This run uses the ASAP7 PDK with modified .lib files. The gates' delay, capacitance and power values were changed, so the results differ from those of the original ASAP7. The other PDK files (.lef, .gds, wire RC) are unchanged.

`config.mk`:
```
export PLATFORM = asap7
export DESIGN_NAME = pwm_fade_scheduler
export DESIGN_NICKNAME = d
export VERILOG_FILES = /design/src/rtl/pwm_fade_scheduler.sv
export SDC_FILE = /design/constraint.sdc
export NUM_CORES = 1
export LEC_CHECK = 0
export ABC_CLOCK_PERIOD_IN_PS = 680
export BUFFER_PORTS_ARGS = -buffer_cell BUFx3_ASAP7_75t_R
export CAP_MARGIN = 20
export CORE_MARGIN = 0.75
export CORE_UTILIZATION = 54
export CORNER = TC
export DETAILED_ROUTE_END_ITERATION = 16
export PLACE_DENSITY_LB_ADDON = 0.08
export REMOVE_ABC_BUFFERS = 1
export SLEW_MARGIN = 20
export SYNTH_ARGS = -nofsm -noshare
export SYNTH_HDL_FRONTEND = slang
export SYNTH_SLANG_ARGS = --single-unit
export TC_NLDM_LIB_FILES = /design/modified/asap7sc7p5t_AO_RVT_TT_nldm_211120.lib /design/modified/asap7sc7p5t_INVBUF_RVT_TT_nldm_220122.lib /design/modified/asap7sc7p5t_OA_RVT_TT_nldm_211120.lib /design/modified/asap7sc7p5t_SIMPLE_RVT_TT_nldm_211120.lib /design/modified/asap7sc7p5t_SEQ_RVT_TT_nldm_220123.lib
```
`constraint.sdc`:
```
# times in ps, capacitances in fF
create_clock -name clk -period 680 [get_ports clk]
set_input_delay 68 -clock clk [delete_from_list [all_inputs] [get_ports clk]]
set_output_delay 68 -clock clk [all_outputs]
set_load 1 [all_outputs]
```
`src/rtl/pwm_fade_scheduler.sv`:
```
// pwm_fade_scheduler: feeds a CH-channel PWM duty bank, applying a target at once
// or fading every channel one LSB per prescaled step, with a reload strobe per update.
module pwm_fade_scheduler #(
    parameter int CH  = 16,
    parameter int UDW = 4,
    parameter int DIV = 100000
) (
    input  logic              clk,
    input  logic              rst_n,
    input  logic              ce,
    input  logic              cmd_valid,
    output logic              cmd_ready,
    input  logic [CH*UDW-1:0] cmd_target,
    input  logic              cmd_mode,
    input  logic              abort,
    output logic [CH*UDW-1:0] duty,
    output logic              re,
    output logic              busy,
    output logic              done
);
    localparam int PW = DIV > 1 ? $clog2(DIV) : 1;

    typedef enum logic [2:0] {IDLE, WAIT, STEP, APPLY, FINISH} state_t;

    state_t            state, nxt;
    logic [PW-1:0]     presc;
    logic [CH*UDW-1:0] tgt, stepped;
    logic              accept, tick;
    logic              ready_d, busy_d, re_d, done_d;

    assign accept = state == IDLE && cmd_valid && cmd_ready;
    assign tick   = ce && presc == PW'(DIV - 1);

    // per-channel saturating move of one LSB toward the target
    for (genvar g = 0; g < CH; g++) begin : g_ch
        logic [UDW-1:0] d, t;
        assign d = duty[g*UDW +: UDW];
        assign t = tgt[g*UDW +: UDW];
        assign stepped[g*UDW +: UDW] = d < t ? d + UDW'(1) : d > t ? d - UDW'(1) : d;
    end

    always_ff @(posedge clk or negedge rst_n) begin
        if (!rst_n) begin
            state     <= IDLE;
            presc     <= '0;
            tgt       <= '0;
            duty      <= '0;
            cmd_ready <= 1'b0;
            busy      <= 1'b0;
            re        <= 1'b0;
            done      <= 1'b0;
        end else begin
            state     <= nxt;
            presc     <= state != WAIT || abort ? '0 : ce ? (tick ? '0 : presc + 1'b1) : presc;
            tgt       <= accept ? cmd_target : tgt;
            duty      <= accept && cmd_mode ? cmd_target : state == STEP && !abort ? stepped : duty;
            cmd_ready <= ready_d;
            busy      <= busy_d;
            re        <= re_d;
            done      <= done_d;
        end
    end

    always_comb begin
        nxt = state;
        case (state)
            IDLE:    nxt = accept ? (cmd_mode ? APPLY : WAIT) : IDLE;
            WAIT:    nxt = abort ? IDLE : tick ? STEP : WAIT;
            STEP:    nxt = abort ? IDLE : APPLY;
            APPLY:   nxt = duty == tgt ? FINISH : WAIT;
            default: nxt = IDLE;
        endcase
    end

    // outputs are registered Moore decodes of the upcoming state
    always_comb begin
        ready_d = nxt == IDLE;
        busy_d  = nxt != IDLE;
        re_d    = nxt == APPLY;
        done_d  = nxt == FINISH;
    end
endmodule

```
`asap7_excerpts/config.mk`:
```
# Some lines of asap7/config.mk
# A value set with ?= is a default, which the design's own settings replace.
export DONT_USE_CELLS          = *x1p*_ASAP7* *xp*_ASAP7*
export DONT_USE_CELLS          += SDF* ICG*
export PLACE_DENSITY ?= 0.60
export MIN_ROUTING_LAYER       ?= M2
export MIN_CLK_ROUTING_LAYER   ?= M4
export MAX_ROUTING_LAYER       ?= M7
```
`asap7_excerpts/tech.lef`:
```
# Some lines of asap7/lef/asap7_tech_1x_201209.lef
LAYER M2
  TYPE ROUTING ;
  DIRECTION HORIZONTAL ;
  WIDTH 0.018 ;
  PITCH 0.045 0.036 ;
END M2
LAYER M3
  TYPE ROUTING ;
  DIRECTION VERTICAL ;
  PITCH 0.036 ;
  WIDTH 0.018 ;
END M3
LAYER M4
  TYPE ROUTING ;
  DIRECTION HORIZONTAL ;
  PITCH 0.048 ;
  WIDTH 0.024 ;
END M4
LAYER M5
  TYPE ROUTING ;
  DIRECTION VERTICAL ;
  PITCH 0.048 ;
  WIDTH 0.024 ;
END M5
LAYER M6
  TYPE ROUTING ;
  DIRECTION HORIZONTAL ;
  PITCH 0.064 ;
  WIDTH 0.032 ;
END M6
LAYER M7
  TYPE ROUTING ;
  DIRECTION VERTICAL ;
  PITCH 0.064 ;
  WIDTH 0.032 ;
  TYPE ROUTING ;
  DIRECTION VERTICAL ;
END M7
# Some lines of asap7/lef/asap7sc7p5t_28_R_1x_220121a.lef
SITE asap7sc7p5t
  CLASS CORE ;
  SIZE 0.054 BY 0.270 ;
END asap7sc7p5t
```
`asap7_excerpts/setRC.tcl`:
```
# Some lines of asap7/setRC.tcl
# kohm/um and fF/um, for estimates until the routed wires are extracted.
set_layer_rc -layer M2 -resistance 4.62311E-02 -capacitance 1.84542E-01
set_layer_rc -layer M3 -resistance 3.63251E-02 -capacitance 1.53955E-01
set_layer_rc -layer M4 -resistance 2.03083E-02 -capacitance 1.89434E-01
set_layer_rc -layer M5 -resistance 1.93005E-02 -capacitance 1.71593E-01
set_layer_rc -layer M6 -resistance 1.18619E-02 -capacitance 1.76146E-01
set_layer_rc -layer M7 -resistance 1.25311E-02 -capacitance 1.47030E-01
set_wire_rc -signal -resistance 3.23151E-02 -capacitance 1.73323E-01
set_wire_rc -clock -resistance 5.13971E-02 -capacitance 1.44549E-01
```
`asap7_excerpts/modified/cells.lib`:
```
/* modified .lib (not the original values) */
/* Excerpt of the modified library that the flow read. Cells: for some kinds of gate, the type with
   the most instances after synthesis of run 1. It also covers part of the worst setup path after
   layout of run 1. Some of that path's arcs have their delay table, with only the index points near
   the path's slews and loads. Where several tables fit an arc's edges, the slowest sets its delay;
   tables that set no delay on this path are left out. The other tables are samples, cut to their
   first index points. Units and nominal conditions, the same in each file, are given once. Other
   cells, attributes and tables are omitted. */
/* /design/modified/asap7sc7p5t_AO_RVT_TT_nldm_211120.lib (modified) */
library (asap7sc7p5t_AO_RVT_TT_nldm_211120) {
  delay_model : table_lookup;
  capacitive_load_unit (1,ff);
  leakage_power_unit : "1pW";
  time_unit : "1ps";
  voltage_unit : "1V";
  input_threshold_pct_fall : 50;
  input_threshold_pct_rise : 50;
  nom_voltage : 0.7;
  output_threshold_pct_fall : 50;
  output_threshold_pct_rise : 50;
  slew_lower_threshold_pct_fall : 10;
  slew_lower_threshold_pct_rise : 10;
  slew_upper_threshold_pct_fall : 90;
  slew_upper_threshold_pct_rise : 90;
  lu_table_template (delay_template_7x7_x1) {
    variable_1 : input_net_transition;
    variable_2 : total_output_net_capacitance;
  }
  power_lut_template (power_template_7x7_x1) {
    variable_1 : input_transition_time;
    variable_2 : total_output_net_capacitance;
  }
  cell (AO21x1_ASAP7_75t_R) {
    area : 0.08748;
    leakage_power () {
      value : 149.24;
    }
    pin (Y) {
      direction : output;
      function : "(A1 * A2) + (B)";
      timing () {
        related_pin : "A1";
        timing_sense : positive_unate;
        timing_type : combinational;
        cell_rise (delay_template_7x7_x1) {
          index_1 ("5, 10");
          index_2 ("0.72, 1.44, 2.88");
          values ( \
            "18.5114, 22.1447, 28.7467", \
            "19.7414, 23.3729, 29.9689" \
          );
        }
      }
      internal_power () {
        related_pin : "B";
        when : "(!A1 * !A2)";
        rise_power (power_template_7x7_x1) {
          index_1 ("5, 10");
          index_2 ("0.72, 1.44, 2.88");
          values ( \
            "0.0707504, 0.0735882, 0.0759115", \
            "0.0678384, 0.0705159, 0.0729246" \
          );
        }
      }
    }
    pin (A1) {
      direction : input;
      capacitance : 0.66723;
    }
    pin (A2) {
      direction : input;
      capacitance : 0.684024;
    }
    pin (B) {
      direction : input;
      capacitance : 0.684884;
    }
  }
}
/* /design/modified/asap7sc7p5t_INVBUF_RVT_TT_nldm_220122.lib (modified) */
library (asap7sc7p5t_INVBUF_RVT_TT_nldm_211120) {
  lu_table_template (delay_template_7x7_x1) {
    variable_1 : input_net_transition;
    variable_2 : total_output_net_capacitance;
  }
  cell (BUFx2_ASAP7_75t_R) {
    area : 0.0729;
    leakage_power () {
      value : 129.605;
    }
    pin (Y) {
      direction : output;
      function : "A";
      timing () {
        related_pin : "A";
        timing_sense : positive_unate;
        timing_type : combinational;
        cell_rise (delay_template_7x7_x1) {
          index_1 ("5, 10");
          index_2 ("1.44, 2.88");
          values ( \
            "22.9664, 27.4629", \
            "25.3772, 29.7792" \
          );
        }
      }
    }
    pin (A) {
      direction : input;
      capacitance : 0.560993;
    }
  }
  cell (INVx1_ASAP7_75t_R) {
    area : 0.04374;
    leakage_power () {
      value : 91.0627;
    }
    pin (Y) {
      direction : output;
      function : "!A";
      timing () {
        related_pin : "A";
        timing_sense : negative_unate;
        timing_type : combinational;
        cell_rise (delay_template_7x7_x1) {
          index_1 ("5, 10, 20");
          index_2 ("0.72, 1.44");
          values ( \
            "6.83808, 9.74284", \
            "8.61237, 11.4997", \
            "11.4773, 15.1159" \
          );
        }
      }
    }
    pin (A) {
      direction : input;
      capacitance : 0.756312;
    }
  }
}
/* /design/modified/asap7sc7p5t_OA_RVT_TT_nldm_211120.lib (modified) */
library (asap7sc7p5t_OA_RVT_TT_nldm_211120) {
  lu_table_template (delay_template_7x7_x1) {
    variable_1 : input_net_transition;
    variable_2 : total_output_net_capacitance;
  }
  cell (OA211x2_ASAP7_75t_R) {
    area : 0.11664;
    leakage_power () {
      value : 137.848;
    }
    pin (Y) {
      direction : output;
      function : "(A1 * B * C) + (A2 * B * C)";
      timing () {
        related_pin : "A1";
        timing_sense : positive_unate;
        timing_type : combinational;
        cell_rise (delay_template_7x7_x1) {
          index_1 ("5, 10, 20");
          index_2 ("1.44, 2.88, 5.76");
          values ( \
            "32.822, 38.0454, 46.7665", \
            "34.5799, 39.81, 48.5207", \
            "38.4415, 43.6526, 52.3376" \
          );
        }
      }
    }
    pin (A1) {
      direction : input;
      capacitance : 0.473449;
    }
    pin (A2) {
      direction : input;
      capacitance : 0.501401;
    }
    pin (B) {
      direction : input;
      capacitance : 0.381998;
    }
    pin (C) {
      direction : input;
      capacitance : 0.39232;
    }
  }
}
/* /design/modified/asap7sc7p5t_SIMPLE_RVT_TT_nldm_211120.lib (modified) */
library (asap7sc7p5t_SIMPLE_RVT_TT_nldm_211120) {
  lu_table_template (delay_template_7x7_x1) {
    variable_1 : input_net_transition;
    variable_2 : total_output_net_capacitance;
  }
  power_lut_template (power_template_7x7_x1) {
    variable_1 : input_transition_time;
    variable_2 : total_output_net_capacitance;
  }
  cell (AND2x2_ASAP7_75t_R) {
    area : 0.08748;
    pin (Y) {
      direction : output;
      function : "(A * B)";
      timing () {
        related_pin : "B";
        timing_sense : positive_unate;
        timing_type : combinational;
        cell_rise (delay_template_7x7_x1) {
          index_1 ("5, 10, 20, 40");
          index_2 ("1.44, 2.88");
          values ( \
            "22.1016, 26.2197", \
            "23.9879, 28.098", \
            "27.4627, 31.5425", \
            "33.2716, 37.4512" \
          );
        }
      }
    }
    pin (A) {
      direction : input;
      capacitance : 0.65249;
    }
    pin (B) {
      direction : input;
      capacitance : 0.710535;
    }
  }
  cell (AND3x1_ASAP7_75t_R) {
    area : 0.08748;
    leakage_power () {
      value : 135.018;
    }
    pin (Y) {
      direction : output;
      function : "(A * B * C)";
    }
    pin (A) {
      direction : input;
      capacitance : 0.796169;
    }
    pin (B) {
      direction : input;
      capacitance : 0.74657;
    }
    pin (C) {
      direction : input;
      capacitance : 0.745591;
    }
  }
  cell (FAx1_ASAP7_75t_R) {
    area : 0.20412;
    leakage_power () {
      value : 222.798;
    }
    pin (CON) {
      direction : output;
      function : "(!A * !B) + (!A * !CI) + (!B * !CI)";
      timing () {
        related_pin : "A";
        timing_sense : negative_unate;
        timing_type : combinational;
        cell_rise (delay_template_7x7_x1) {
          index_1 ("5, 10, 20");
          index_2 ("0.72, 1.44, 2.88");
          values ( \
            "25.4524, 32.9187, 47.7698", \
            "27.5725, 35.1101, 49.943", \
            "31.3661, 38.8943, 53.7862" \
          );
        }
      }
    }
    pin (SN) {
      direction : output;
      function : "(A * B * !CI) + (A * !B * CI) + (!A * B * CI) + (!A * !B * !CI)";
    }
    pin (A) {
      direction : input;
      capacitance : 2.11927;
    }
    pin (B) {
      direction : input;
      capacitance : 2.31618;
    }
    pin (CI) {
      direction : input;
      capacitance : 1.73357;
    }
  }
  cell (NAND2x1_ASAP7_75t_R) {
    area : 0.08748;
    leakage_power () {
      value : 115.869;
    }
    pin (Y) {
      direction : output;
      function : "(!A) + (!B)";
      timing () {
        related_pin : "A";
        timing_sense : negative_unate;
        timing_type : combinational;
        cell_rise (delay_template_7x7_x1) {
          index_1 ("5, 10, 20");
          index_2 ("0.72, 1.44, 2.88");
          values ( \
            "10.6884, 13.7415, 19.6965", \
            "12.4553, 15.6086, 21.5437", \
            "16.2232, 19.3171, 25.3257" \
          );
        }
      }
    }
    pin (A) {
      direction : input;
      capacitance : 1.13871;
    }
    pin (B) {
      direction : input;
      capacitance : 1.13888;
    }
  }
  cell (NOR2x1_ASAP7_75t_R) {
    area : 0.08748;
    leakage_power () {
      value : 92.731;
    }
    pin (Y) {
      direction : output;
      function : "(!A * !B)";
      timing () {
        related_pin : "A";
        timing_sense : negative_unate;
        timing_type : combinational;
        cell_rise (delay_template_7x7_x1) {
          index_1 ("5, 10, 20");
          index_2 ("0.72, 1.44, 2.88");
          values ( \
            "15.1937, 19.7867, 28.835", \
            "17.6552, 22.2845, 31.3798", \
            "21.5634, 26.7146, 35.8587" \
          );
        }
      }
    }
    pin (A) {
      direction : input;
      capacitance : 1.31178;
    }
    pin (B) {
      direction : input;
      capacitance : 1.33251;
    }
  }
  cell (OR3x1_ASAP7_75t_R) {
    area : 0.08748;
    leakage_power () {
      value : 176.828;
    }
    pin (Y) {
      direction : output;
      function : "(A) + (B) + (C)";
      timing () {
        related_pin : "C";
        timing_sense : positive_unate;
        timing_type : combinational;
        cell_fall (delay_template_7x7_x1) {
          index_1 ("20, 40, 80");
          index_2 ("0.72, 1.44, 2.88, 5.76");
          values ( \
            "57.9623, 64.643, 75.6646, 94.8152", \
            "64.8217, 71.5683, 82.6662, 101.763", \
            "74.6437, 81.6769, 93.1601, 112.589" \
          );
        }
      }
    }
    pin (A) {
      direction : input;
      capacitance : 0.66249;
    }
    pin (B) {
      direction : input;
      capacitance : 0.619429;
    }
    pin (C) {
      direction : input;
      capacitance : 0.61975;
    }
  }
  cell (OR4x1_ASAP7_75t_R) {
    area : 0.10206;
    pin (Y) {
      direction : output;
      function : "(A) + (B) + (C) + (D)";
      timing () {
        related_pin : "D";
        timing_sense : positive_unate;
        timing_type : combinational;
        cell_fall (delay_template_7x7_x1) {
          index_1 ("20, 40, 80, 160");
          index_2 ("1.44, 2.88, 5.76");
          values ( \
            "81.1483, 93.4191, 113.963", \
            "87.4728, 99.6815, 120.219", \
            "96.8177, 109.51, 130.384", \
            "110.179, 123.352, 144.843" \
          );
        }
      }
    }
    pin (A) {
      direction : input;
      capacitance : 0.667716;
    }
    pin (B) {
      direction : input;
      capacitance : 0.618078;
    }
    pin (C) {
      direction : input;
      capacitance : 0.61351;
    }
    pin (D) {
      direction : input;
      capacitance : 0.6353;
    }
  }
  cell (OR5x1_ASAP7_75t_R) {
    area : 0.11664;
    pin (Y) {
      direction : output;
      function : "(A) + (B) + (C) + (D) + (E)";
      timing () {
        related_pin : "B";
        timing_sense : positive_unate;
        timing_type : combinational;
        cell_fall (delay_template_7x7_x1) {
          index_1 ("20, 40, 80");
          index_2 ("0.72, 1.44, 2.88");
          values ( \
            "80.8492, 89.3079, 102.789", \
            "89.0127, 97.3537, 110.823", \
            "103.388, 112.092, 126.071" \
          );
        }
      }
    }
    pin (A) {
      direction : input;
      capacitance : 0.57866;
    }
    pin (B) {
      direction : input;
      capacitance : 0.526027;
    }
    pin (C) {
      direction : input;
      capacitance : 0.524167;
    }
    pin (D) {
      direction : input;
      capacitance : 0.524872;
    }
    pin (E) {
      direction : input;
      capacitance : 0.566657;
    }
  }
  cell (TIEHIx1_ASAP7_75t_R) {
    area : 0.04374;
    leakage_power () {
      value : 0.990821;
    }
    pin (H) {
      direction : output;
      function : "1";
    }
  }
  cell (XNOR2x2_ASAP7_75t_R) {
    area : 0.16038;
    pin (Y) {
      direction : output;
      function : "(A * B) + (!A * !B)";
      timing () {
        related_pin : "B";
        timing_sense : negative_unate;
        timing_type : combinational;
        when : "!A";
        cell_rise (delay_template_7x7_x1) {
          index_1 ("20, 40");
          index_2 ("1.44, 2.88");
          values ( \
            "35.0128, 38.5493", \
            "40.3058, 43.8392" \
          );
        }
      }
    }
    pin (A) {
      direction : input;
      capacitance : 1.27418;
    }
    pin (B) {
      direction : input;
      capacitance : 1.23186;
    }
  }
  cell (XOR2x2_ASAP7_75t_R) {
    area : 0.16038;
    leakage_power () {
      value : 220.151;
    }
    pin (Y) {
      direction : output;
      function : "(A * !B) + (!A * B)";
      internal_power () {
        related_pin : "B";
        when : "!A";
        rise_power (power_template_7x7_x1) {
          index_1 ("5, 10");
          index_2 ("1.44, 2.88, 5.76");
          values ( \
            "0.102991, 0.106212, 0.110329", \
            "0.101533, 0.104932, 0.109106" \
          );
        }
      }
    }
    pin (A) {
      direction : input;
      capacitance : 1.2063;
    }
    pin (B) {
      direction : input;
      capacitance : 1.27336;
    }
  }
}
/* /design/modified/asap7sc7p5t_SEQ_RVT_TT_nldm_220123.lib (modified) */
library (asap7sc7p5t_SEQ_RVT_TT_nldm_220123) {
  lu_table_template (delay_template_7x7) {
    variable_1 : input_net_transition;
    variable_2 : total_output_net_capacitance;
  }
  power_lut_template (passive_power_template_7x1) {
    variable_1 : input_transition_time;
  }
  cell (DFFASRHQNx1_ASAP7_75t_R) {
    area : 0.37908;
    leakage_power () {
      value : 311.639;
    }
    pin (QN) {
      direction : output;
      function : "IQN";
      timing () {
        related_pin : "CLK";
        timing_sense : non_unate;
        timing_type : rising_edge;
        cell_fall (delay_template_7x7) {
          index_1 ("20, 40");
          index_2 ("1.44, 2.88, 5.76");
          values ( \
            "88.5037, 101.229, 120.033", \
            "96.4347, 109.163, 127.973" \
          );
        }
      }
    }
    pin (CLK) {
      direction : input;
      capacitance : 0.476786;
      internal_power () {
        when : "(!D * !RESETN * !SETN * !QN)";
        rise_power (passive_power_template_7x1) {
          index_1 ("5, 10");
          values ( \
            "0.19225, 0.190158" \
          );
        }
      }
    }
    pin (D) {
      direction : input;
      capacitance : 0.578529;
    }
    pin (RESETN) {
      direction : input;
      capacitance : 0.761984;
    }
    pin (SETN) {
      direction : input;
      capacitance : 1.11183;
    }
    ff (IQN,IQNN) {
      clear : "!SETN";
      clocked_on : "CLK";
      next_state : "!D";
      preset : "!RESETN";
    }
  }
}
```
Results with the modified .lib:
# Yosys cells after proc, flatten, opt, wreduce, memory -nomap -nowiden
# Cells that the tools add are included.
[op_classes]
reduce_logical = 28
n_mux = 44
magnitude_cmp = 32
n_eq_ne = 24
n_addsub = 33
[ops]
columns = ["cell", "n"]
rows = [
  ["two-way mux 4 bit", 32],
  ["two-way mux 64 bit", 2],
  ["adder 4 x 1 -> 4 bit, second input constant", 16],
  ["== test 64 bit", 1],
  ["greater-than comparator 4 bit", 16],
  ["less-than comparator 4 bit", 16],
  ["!= test 4 bit, second input constant", 16],
  ["subtractor 4 x 1 -> 4 bit, second input constant", 16],
  ["two-way mux 17 bit", 3],
  ["AND reduction 2 bit", 16],
  ["adder 17 x 1 -> 17 bit, second input constant", 1],
  ["== test 17 bit, second input constant", 1],
  ["one-hot mux 3 bit (4 select lines)", 1],
  ["two-way mux 2 bit", 5],
  ["== test 3 x 2 -> 1 bit, second input constant", 3],
  ["zero test 3 bit", 2],
  ["logical AND 1 bit", 5],
  ["nonzero test 2 bit", 2],
  ["== test 3 x 1 -> 1 bit, second input constant", 1],
  ["== test 3 bit, second input constant", 1],
  ["two-way mux 3 bit", 1],
  ["!= test 3 x 1 -> 1 bit, second input constant", 1],
  ["nonzero test 3 bit", 1],
  ["zero test 1 bit", 1],
  ["logical OR 1 bit", 1],
]
[word_totals]
out_inout_bits = 68
input_bits = 70
wordCells = 184
ff_bits = 152

# Longest topological paths before layout
# Gate-level depths: netlist of run 1.
[depth]
word_depth = 6
mapped_depth = 10
ltp_nobuf = 9

# Worst setup path after synthesis of run 1
# OpenSTA, ideal clock, no wires.
[synth_timing]
path_type = "register to register"
start = "reg presc[2]"
end = "reg presc[16]"
path_stages_with_launch = 8
arrival_ps = 639.7
required_time_ps = 650.3
path_buffers = 0
synth_period_minus_slack_ps = 669.4
slack_ps = 10.6
setup_time_ps = 29.7
path_cell_list = "DFFASRHQNx1 > OR5x1 > OR3x1 > OR4x1 > OR4x1 > OR3x1 > XNOR2x2 > AND2x2"
[synth_via]
elab_chain_len = 5
elab_cells_between_ends = 6
classes_between = "add/sub (1); eq/ne (1); mux (3); reduce/logical (1)"
[synth_rtl]
columns = ["item", "line_no", "rtl"]
rows = [
  ["from (decl)", "26", "logic [PW-1:0] presc;"],
  ["from (signal assigned)", "54", "presc <= state != WAIT || abort ? '0 : ce ? (tick ? '0 : presc + 1'b1) : presc;"],
  ["parallel branches: the longest is 2 deep, another holds adder 17 x 1 -> 17 bit", "--", ""],
  ["two-way mux 17 bit * (3 in series)", "54", ""],
]
# Mark *: on every way between the ends. The select of a mux whose other input is x is not followed.
# A chain may end at the register's enable or synchronous reset.

# Final worst setup path of run 1
[layout_timing]
start = "reg presc[1]"
end = "reg presc[16]"
# The elaborated chain is that of the path after synthesis.

# Cells and area after synthesis of run 1, for the excerpt's cell types
[synth_cell_usage]
columns = ["cell", "n", "total_area_um2"]
rows = [
  ["INVx1", 164, 7.173],
  ["DFFASRHQNx1", 151, 57.241],
  ["AO21x1", 109, 9.535],
  ["NOR2x1", 77, 6.736],
  ["AND3x1", 58, 5.074],
  ["XOR2x2", 56, 8.981],
  ["NAND2x1", 51, 4.461],
  ["BUFx2", 51, 3.718],
  ["OR3x1", 46, 4.024],
  ["XNOR2x2", 33, 5.293],
  ["OR4x1", 33, 3.368],
  ["AND2x2", 26, 2.274],
  ["OA211x2", 23, 2.683],
  ["FAx1", 16, 3.266],
  ["OR5x1", 8, 0.933],
  ["TIEHIx1", 1, 0.044],
  ["other types (18)", 172, 22.453],
  ["total", 1075, 147.258],
]

# Slew, load and delay along the final worst setup path of run 1
# Extracted parasitics: loads include the wires, and delays are computed at the effective capacitance, not at the whole load.
[layout_launch]
path_type = "register to register"
launch_clk_at_ps = 120.3
[layout_arcs]
columns = ["cell", "arc", "edge_in_out", "input_wire_delay_ps", "input_slew_ps", "load_cap_fF", "cell_delay_ps", "out_arrival_ps"]
rows = [
  ["DFFASRHQNx1", "CLK -> QN", "rise -> fall", 0.0, 23.1, 3.54, 106.6, 226.9],
  ["OR5x1", "B -> Y", "fall -> fall", 0.3, 60.7, 1.51, 105.6, 332.8],
  ["OR3x1", "C -> Y", "fall -> fall", 0.2, 42.4, 2.44, 79.8, 412.7],
  ["OR4x1", "D -> Y", "fall -> fall", 0.2, 46.8, 1.45, 89.1, 502.0],
  ["OR4x1", "D -> Y", "fall -> fall", 0.1, 38.4, 3.49, 103.4, 605.5],
  ["OR3x1", "C -> Y", "fall -> fall", 0.1, 65.1, 1.14, 75.0, 680.7],
  ["XNOR2x2", "B -> Y", "fall -> rise", 0.1, 29.8, 0.72, 35.8, 716.6],
  ["AND2x2", "B -> Y", "rise -> rise", 0.0, 10.3, 0.61, 21.7, 738.3],
]
[layout_capture]
arrival_ps = 738.4
required_time_ps = 777.2
slack_ps = 38.8

Results with the modified .lib:
==> results of run 1 <==
==> per-layer routing <==
metal	GRT usage (%)	wire [um]	up-vias
M4	2.800	315	98
M2	27.60	1143	6369
M7	0	0	-
M1	-	-	4303
M5	2.185	68	0
M6	0	0	0
M3	24.99	1578	685
==> logic make-up (layout without fill, tap and decap cells) <==
| kind of cell | count (synthesis) | count (layout) | share of synthesized area, % |
|---|---|---|---|
| AOI/OAI and AO/OA | 272 | 272 | 20.94 |
| xor gates and xnor gates | 89 | 89 | 9.693 |
| adders and majority gates | 19 | 19 | 2.485 |
| buffers and inverters | 215 | 484 | 7.396 |
| DFF | 151 | 151 | 38.87 |
| other | 1 | 151 | 0.02970 |
| and+or+nand+nor | 328 | 328 | 20.58 |
==> synth_stat cells <==
cell type    number  area share (%)
NAND3x1           5            0.54
AND5x1            5            0.40
XNOR2x2          33             3.6
OA211x2          23             1.8
AND2x2           26             1.5
OAI21x1          20             1.6
AO32x1            7            0.55
AND3x1           58             3.4
MAJx2             3            0.27
OR3x1            46             2.7
AND4x1           12            0.83
OR4x1            33             2.3
AOI21x1          17             1.3
NAND2x1          51             3.0
OR5x1             8            0.63
XOR2x2           56             6.1
NOR2x1           77             4.6
OAI22x1           8            0.79
NOR3x1            3            0.33
OR2x2             4            0.24
OA222x2           3            0.36
OA22x2           10            0.99
FAx1             16             2.2
DFFASRHQNx1     151              39
BUFx2            51             2.5
AOI221x1          1            0.14
AO221x1          21             2.1
AOI22x1          19             1.9
AO31x2            5            0.79
INVx1           164             4.9
AO21x1          109             6.5
OA21x2           23             1.6
TIEHIx1           1           0.030
AO22x1            6            0.53
==> layout by cell type, fill, tap and decap left out, types with 6 or more instances in the layout <==
master / synthesis / layout
DFFASRHQNx1: 151 / 151
AO22x1: 6 / 6
OA21x2: 23 / 23
OAI22x1: 8 / 8
AOI22x1: 19 / 19
AND2x2: 26 / 26
OA211x2: 23 / 23
BUFx3: 0 / 148
AO221x1: 21 / 21
XOR2x2: 56 / 56
BUFx10: 0 / 16
INVx1: 164 / 164
AND3x1: 58 / 58
OR4x1: 33 / 33
TIEHIx1: 1 / 151
OR3x1: 46 / 46
AND4x1: 12 / 12
XNOR2x2: 33 / 33
NOR2x1: 77 / 77
AO32x1: 7 / 7
OA22x2: 10 / 10
OR5x1: 8 / 8
FAx1: 16 / 16
BUFx2: 51 / 135
AO21x1: 109 / 109
NAND2x1: 51 / 51
AOI21x1: 17 / 17
OAI21x1: 20 / 20
==> sequential cells by signal (all words and copies together), names as in the netlist <==
signal     flops
done           1
duty          64
re             1
presc         17
cmd_ready      1
state          2
busy           1
tgt           64
==> power breakdown <==
part | switching [uW] | total [uW] | internal, uW
Sequential | 211 | 497 | 286
Combinational | 538 | 921 | 383
Clock | 121 | 215 | 93.8
==> area by class of cell <==
cell class,instances,area share (%)
inverters,164,3.928
well taps,120,1.916
multi-input cells,708,43.31
clock inverters,11,0.5669
repair buffers,288,12.90
clock buffers,21,2.411
flip-flops and latches,151,31.35
tie cells,151,3.617
==> tightest hold or removal path, cell delays in order <==
cell and delay, ps:
BUFx2 18, BUFx5 29, BUFx6f 68
==> metrics by stage <==
step                      cell area [um^2]  TNS (ps)  util, %
after detailed placement             167.4         0    62.74
final                                182.6         0    68.44
after CTS                            182.4         0    68.36
after global placement               167.4         0    62.74
after floorplan                      150.1    -98926        -
after global routing                 182.6         0    68.44
==> worst min path at each step <==
stage | from | to | slack (ps) | cells past startpoint
floorplan | rst_n | busy | 38 | 0
global placement | rst_n | tgt[59] | 74 | 1
detailed placement | rst_n | tgt[59] | 75 | 1
CTS | cmd_target[16] | duty[16] | 0.5 | 4
global route | cmd_target[52] | duty[52] | 1 | 4
finish | rst_n | duty[57] | 3 | 3
==> reports/results.ini, run 1 <==
[finish]
layout.nets = 1567
area_growth_pct = 24.00
final_cells = 1614
antenna_cells = 0
fillers = 1486
post_route_cells_drive_above_1_share_pct = 33.87
seq_area_um2 = 57.24
multiInputGateArea_um2 = 79.08

[worst_setup_path]
end_kind = register
critPathMaxFanout = 4
crit_end = presc[16]
critPathBufInv = 0
rr_worst_depth = 7
crit_chain = OR5x1 -> OR3x1 -> OR4x1 -> OR4x1 -> OR3x1 -> XNOR2x2 -> AND2x2
ff2ff_setup_slack_ps = 39
cp.arrival_ps = 738
r2r-end = presc[16]
path_delay_family = simple AND/OR/NAND/NOR gates
crit_start = presc[1]
worst_path_max_delay_cell = DFFASRHQNx1
worstSetupPathType = reg -> reg
slowest_delay_ps = 107
r2r-start = presc[1]
required_ps = 777
critical_path_depth = 7
start_kind = register

[cts]
cts_resized = 0
cts_tree = built
clkSinkCount = 151
cts_setup_buffers = 0
clock_path_buffers = 2
numCtsBuffers = 17
htreeDepth = 4
clk_latency_ps = 123
cts_hold_buf = 131
path_clk_slew_ps = 24
cts_root_buf = BUFx4

[global_routing]
grt_usage_pct = 11.79
first_global_vias = 10640
grt_max_degree = 77
grt_pass1_wl_um = 5022
grt.overflow.total = 0

[floorplan]
die_x_um = 18.01
dieArea_um2 = 324.5
pin_count = 138
die_y_um = 18.01
row_count = 60
floorplan.initialDensity_pct = 55.19
core_um2 = 266.8

[sta]
tightest_slew_ps = 231.8
period_share_pct = 94.29
slew_viol_final = 0
holdWs_ps = 2.563
hold_violations = 0
fin_ws_ps = 38.82
maxSlewHeadroom_pct = 27.55
period_needed_ps = 641.2
fmax_mhz = 1560
setup_viol = 0
skew_ps = 9.717
rsz0062_at_grt = false

[placed_design]
place_hpwl_um = 2143
post-place-ws_ps = 42.09
dp.cells = 1448
portBuffers = 137
place_congestion = 0.5882

[route]
drtAntennaViolNets = 0
drc = 0
drtPass1Iterations = 4
drtIter0Drc = 247
vias_per_cell = 7.097
routed_wl_um = 3106
vias = 11455
post_drt_wl_per_cell_um = 1.924

[yosys]
avgSynthCellArea_um2 = 0.1370
seq_area_frac_synth_pct = 38.87
ys_warn_count = 1
synthCells = 1075
netlist_area_um2 = 147.3
ys_ff_latch = 151
synth.distinct_cells = 34

[power]
totalPowerFinal_uw = 1633
peakVddDrop_mv = 4.219
p_per_area_nw_per_um2 = 8944
p_leak_uw = 0.1462

[hold_path]
hold_class = in -> async

[run]
max-cap-violations = 0

[status]
status = finished, final reports clean

No activity file was read; power rests on OpenSTA's default activity.
==> run 2, diff against run 1 <==
- BUFFER_PORTS_ARGS: -buffer_cell BUFx3_ASAP7_75t_R -> not set
- CORE_UTILIZATION: 54 -> 57
- DONT_BUFFER_PORTS: not set -> 1
Results with the modified .lib:
==> reports/results.ini, run 2 (same netlist as run 1, synthesis figures left out) <==
[worst_setup_path]
r2r-start = presc[3]
r2r-end = presc[16]
worstSetupPathType = reg -> reg
ff2ff_setup_slack_ps = 41
slowest_delay_ps = 107
required_ps = 775
end_kind = register
critPathMaxFanout = 4
worst_path_max_delay_cell = OR5x1
crit_chain = OR5x1 -> OR3x1 -> OR4x1 -> OR4x1 -> OR3x1 -> XNOR2x2 -> AND2x2
rr_worst_depth = 7
start_kind = register
cp.arrival_ps = 734

[placed_design]
dp.cells = 1310
post-place-ws_ps = 48.85
portBuffers = 0
place_congestion = 0.5740
place_hpwl_um = 2052

[cts]
clk_latency_ps = 122
clkSinkCount = 151
htreeDepth = 4
clock_path_buffers = 2
path_clk_slew_ps = 25
cts_tree = built
cts_setup_buffers = 0
numCtsBuffers = 17
cts_hold_buf = 220
cts_root_buf = BUFx4

[sta]
slew_viol_final = 0
rsz0062_at_grt = false
skew_ps = 9.341
fmax_mhz = 1566
maxSlewHeadroom_pct = 35.11
fin_ws_ps = 41.26
hold_violations = 0
setup_viol = 0
period_needed_ps = 638.7
tightest_slew_ps = 207.7
period_share_pct = 93.93

[floorplan]
die_y_um = 17.57
core_um2 = 255.5
die_x_um = 17.57
row_count = 59
pin_count = 138
floorplan.initialDensity_pct = 57.64
dieArea_um2 = 308.8

[power]
peakVddDrop_mv = 4.825
p_leak_uw = 0.1387
totalPowerFinal_uw = 1629
p_per_area_nw_per_um2 = 9156

[global_routing]
grt.overflow.total = 0
grt_pass1_wl_um = 5022
grt_usage_pct = 12.45
grt_max_degree = 150
busiest_layer = M2
grtUsagem3_pct = 25.77
first_global_vias = 10424
gr-usage-m4_pct = 3.114
use_m2_pct = 29.59

[finish]
area_growth_pct = 20.85
post_route_cells_drive_above_1_share_pct = 32.00
fillers = 1308
layout.nets = 1526
final_cells = 1571
final_common_cell = BUFx2
layout.cells.most_common_list = 227 x BUFx2, 164 x INVx1, 151 x DFFASRHQNx1, 151 x TIEHIx1, 109 x AO21x1
antenna_cells = 0
largestRegisters = duty x64, tgt x64, presc x17

[route]
drtAntennaViolNets = 0
drtIter0Drc = 250
drt-m2-wl_um = 1131
drtPass1Iterations = 6
post_drt_wl_per_cell_um = 1.987
drc = 0
m4WireLength_um = 331
vias = 11327
m3_length_um = 1576
routed_wl_um = 3122
vias_per_cell = 7.210

[run]
max-cap-violations = 0

[hold_path]
worstHoldPathCells = 4
hold_class = in -> reg
hp-start = cmd_target[16]
worstHoldEndpoint = duty[16]

[status]
status = finished, final reports clean

-- run 2: changes by cell type in the layout (fill, tap and decap cells not counted), sizes merged --
| cell | previous run | this run |
|---|---|---|
| BUF | 309 | 269 |
| INV | 175 | 174 |
-- run 2: cell type report --
| cell class | instances | area [um^2] | area share [%] |
|---|---|---|---|
| clock buffer | 22 | 4.287 | 2.409 |
| clock inverter | 10 | 0.9185 | 0.5161 |
| inverter | 164 | 7.173 | 4.031 |
| multi-input combinational | 708 | 79.08 | 44.44 |
| sequential | 151 | 57.24 | 32.16 |
| tap | 118 | 3.441 | 1.933 |
| tie | 151 | 6.605 | 3.711 |
| timing repair buffer | 247 | 19.22 | 10.80 |
-- run 2: power by group --
group	switching [uW]	internal (uW)
Sequential	211	286
Clock	118	89.8
Combinational	545	380
Total	873	756
-- run 2: worst max-delay path by stage --
stage / from / end / slack, ps / depth (start not counted)
finish: presc[3] / presc[16] / 41 / 7
global route: presc[4] / presc[16] / 31 / 7
CTS: presc[4] / presc[16] / 43 / 7
detailed placement: presc[1] / presc[16] / 49 / 7
global placement: presc[4] / presc[16] / 51 / 7
floorplan: done / duty[47] / -1225 / 4
-- run 2: per-layer routing --
layer	part of all wire, %	vias up
M5	2.7	0
M3	50	698
M7	0	-
M1	-	4221
M6	0	0
M4	11	94
M2	36	6314
-- run 2: critical path, delay by kind of cell, from the launching register on --
family                    cells  cell delay, ps
xor gates and xnor gates      1              36
DFF                           1             101
and+or+nand+nor               6             477
-- run 2: per-stage QoR --
step                area [um^2]  util (%)  TNS, ps  hold slack (ps)
detailed placement        155.2     60.76        0            39.37
global route              178.0     69.66        0           0.5369
CTS                       176.6     69.11        0           0.5414
floorplan                 150.1         -   -98926            38.37
global placement          155.2     60.76        0            39.63
finish                    178.0     69.66        0            6.494
==> run 3, diff against run 2 <==
- PLACE_DENSITY: not set -> 0.88
- PLACE_DENSITY_LB_ADDON: 0.08 -> not set
Results with the modified .lib:
==> reports/results.ini, run 3 (same netlist as run 1, synthesis figures left out) <==
[cts]
path_clk_slew_ps = 22
numCtsBuffers = 17
clkSinkCount = 151
clock_path_buffers = 2
cts_root_buf = BUFx4
cts_tree = built
cts_setup_buffers = 0
cts_hold_buf = 217
htreeDepth = 4
clk_latency_ps = 123

[placed_design]
place_hpwl_um = 2066
dp.cells = 1306
portBuffers = 0
place_congestion = 0.5578
placed_area_um2 = 155.0

[finish]
final_common_cell = BUFx2
antenna_cells = 0
layout.cells.most_common_list = 221 x BUFx2, 164 x INVx1, 151 x DFFASRHQNx1, 151 x TIEHIx1, 109 x AO21x1
area_growth_pct = 20.43
largestRegisters = duty x64, tgt x64, presc x17
fillers = 1147
final_area_um2 = 177.3
layout.nets = 1517
post_route_cells_drive_above_1_share_pct = 31.58
final_cells = 1562

[global_routing]
grt.overflow.total = 0
grt_pass1_wl_um = 5169
first_global_vias = 10598
grt_max_degree = 152
grt_usage_pct = 12.83

[worst_setup_path]
required_ps = 775
critPathMaxFanout = 4
end_kind = register
cp.arrival_ps = 757
worstSetupPathType = reg -> reg
start_kind = register

[sta]
fmax_mhz = 1510
tightest_slew_ps = 249.6
rsz0062_at_grt = false
fin_tns_setup_ps = 0
setup_viol = 0
period_share_pct = 97.37
period_needed_ps = 662.1
skew_ps = 10.75
slew_viol_final = 0
maxSlewHeadroom_pct = 21.99
hold_violations = 0

[power]
peakVddDrop_mv = 3.799
p_leak_uw = 0.1381
p_per_area_nw_per_um2 = 9246

[route]
routed_wl_um = 3246
drtPass1Iterations = 4
drc = 0
vias = 11444
post_drt_wl_per_cell_um = 2.078
vias_per_cell = 7.327
drtIter0Drc = 269
drtAntennaViolNets = 0

[floorplan]
row_count = 59
floorplan.initialDensity_pct = 57.64
die_x_um = 17.57
dieArea_um2 = 308.8
die_y_um = 17.57
pin_count = 138
core_um2 = 255.5

[run]
max-cap-violations = 0

[hold_path]
hold_class = in -> reg

[status]
status = finished, final reports clean

==> run 3: changes by cell type in the layout (fill, tap and decap cells not counted) <==
| cell | previous run | this run |
|---|---|---|
| INVx4 | 2 | 1 |
| BUFx2 | 227 | 221 |
| BUFx6f | 2 | 4 |
| INVx3 | 3 | 5 |
| INVx5 | 4 | 5 |
| BUFx3 | 16 | 10 |
| INVx6 | 1 | 0 |
==> run 3: per-layer routing <==
layer | track usage [%] | routed length, um | vias up
M5 | 2.561 | 107 | 0
M1 | - | - | 4203
M4 | 3.269 | 382 | 119
M2 | 28.62 | 1061 | 6293
M7 | 0 | 0 | -
M3 | 28.13 | 1695 | 829
M6 | 0 | 0 | 0
==> run 3: cell type report <==
| class | count | area, um^2 | area share, % |
|---|---|---|---|
| clock buffers | 21 | 4.214 | 2.376 |
| inverters | 164 | 7.173 | 4.045 |
| clock inverters | 11 | 0.9623 | 0.5426 |
| tie cells | 151 | 6.605 | 3.724 |
| repair buffers | 238 | 18.62 | 10.50 |
| well taps | 118 | 3.441 | 1.940 |
| multi-input cells | 708 | 79.08 | 44.59 |
| flip-flops and latches | 151 | 57.24 | 32.28 |
==> run 3: report_power, final <==
group	internal [uW]	switching (uW)
registers	286	212
logic	380	553
clock network	89.1	119
total	755	884
==> run 3: per-stage QoR <==
stage	util [%]	hold slack, ps	setup WS [ps]	power, uW
floorplan	-	38.37	-1225	1263
global placement	60.67	41.79	28.99	1319
detailed placement	60.67	41.63	21.53	1338
CTS	68.93	0.3722	19.61	1620
global route	69.41	0.2171	4.292	1708
finish	69.41	3.569	17.90	1640
==> run 3: final timing paths <==
path,from,to,cells past startpoint,slack (ps)
min in group asynchronous,rst_n,tgt[42],4,7
worst max register to register,presc[4],presc[16],7,18
max in group asynchronous,rst_n,duty[20],5,537
worst min-delay path,cmd_target[60],duty[60],4,4
worst max-delay path,presc[4],presc[16],7,18
worst min register to register,duty[23],duty[23],2,109
==> run 3: critical path, stage by stage (launching register included) <==
cell         delay, ps
DFFASRHQNx1        102
OR5x1              123
OR3x1               85
OR4x1               89
OR4x1              104
OR3x1               75
XNOR2x2             36
AND2x2              22
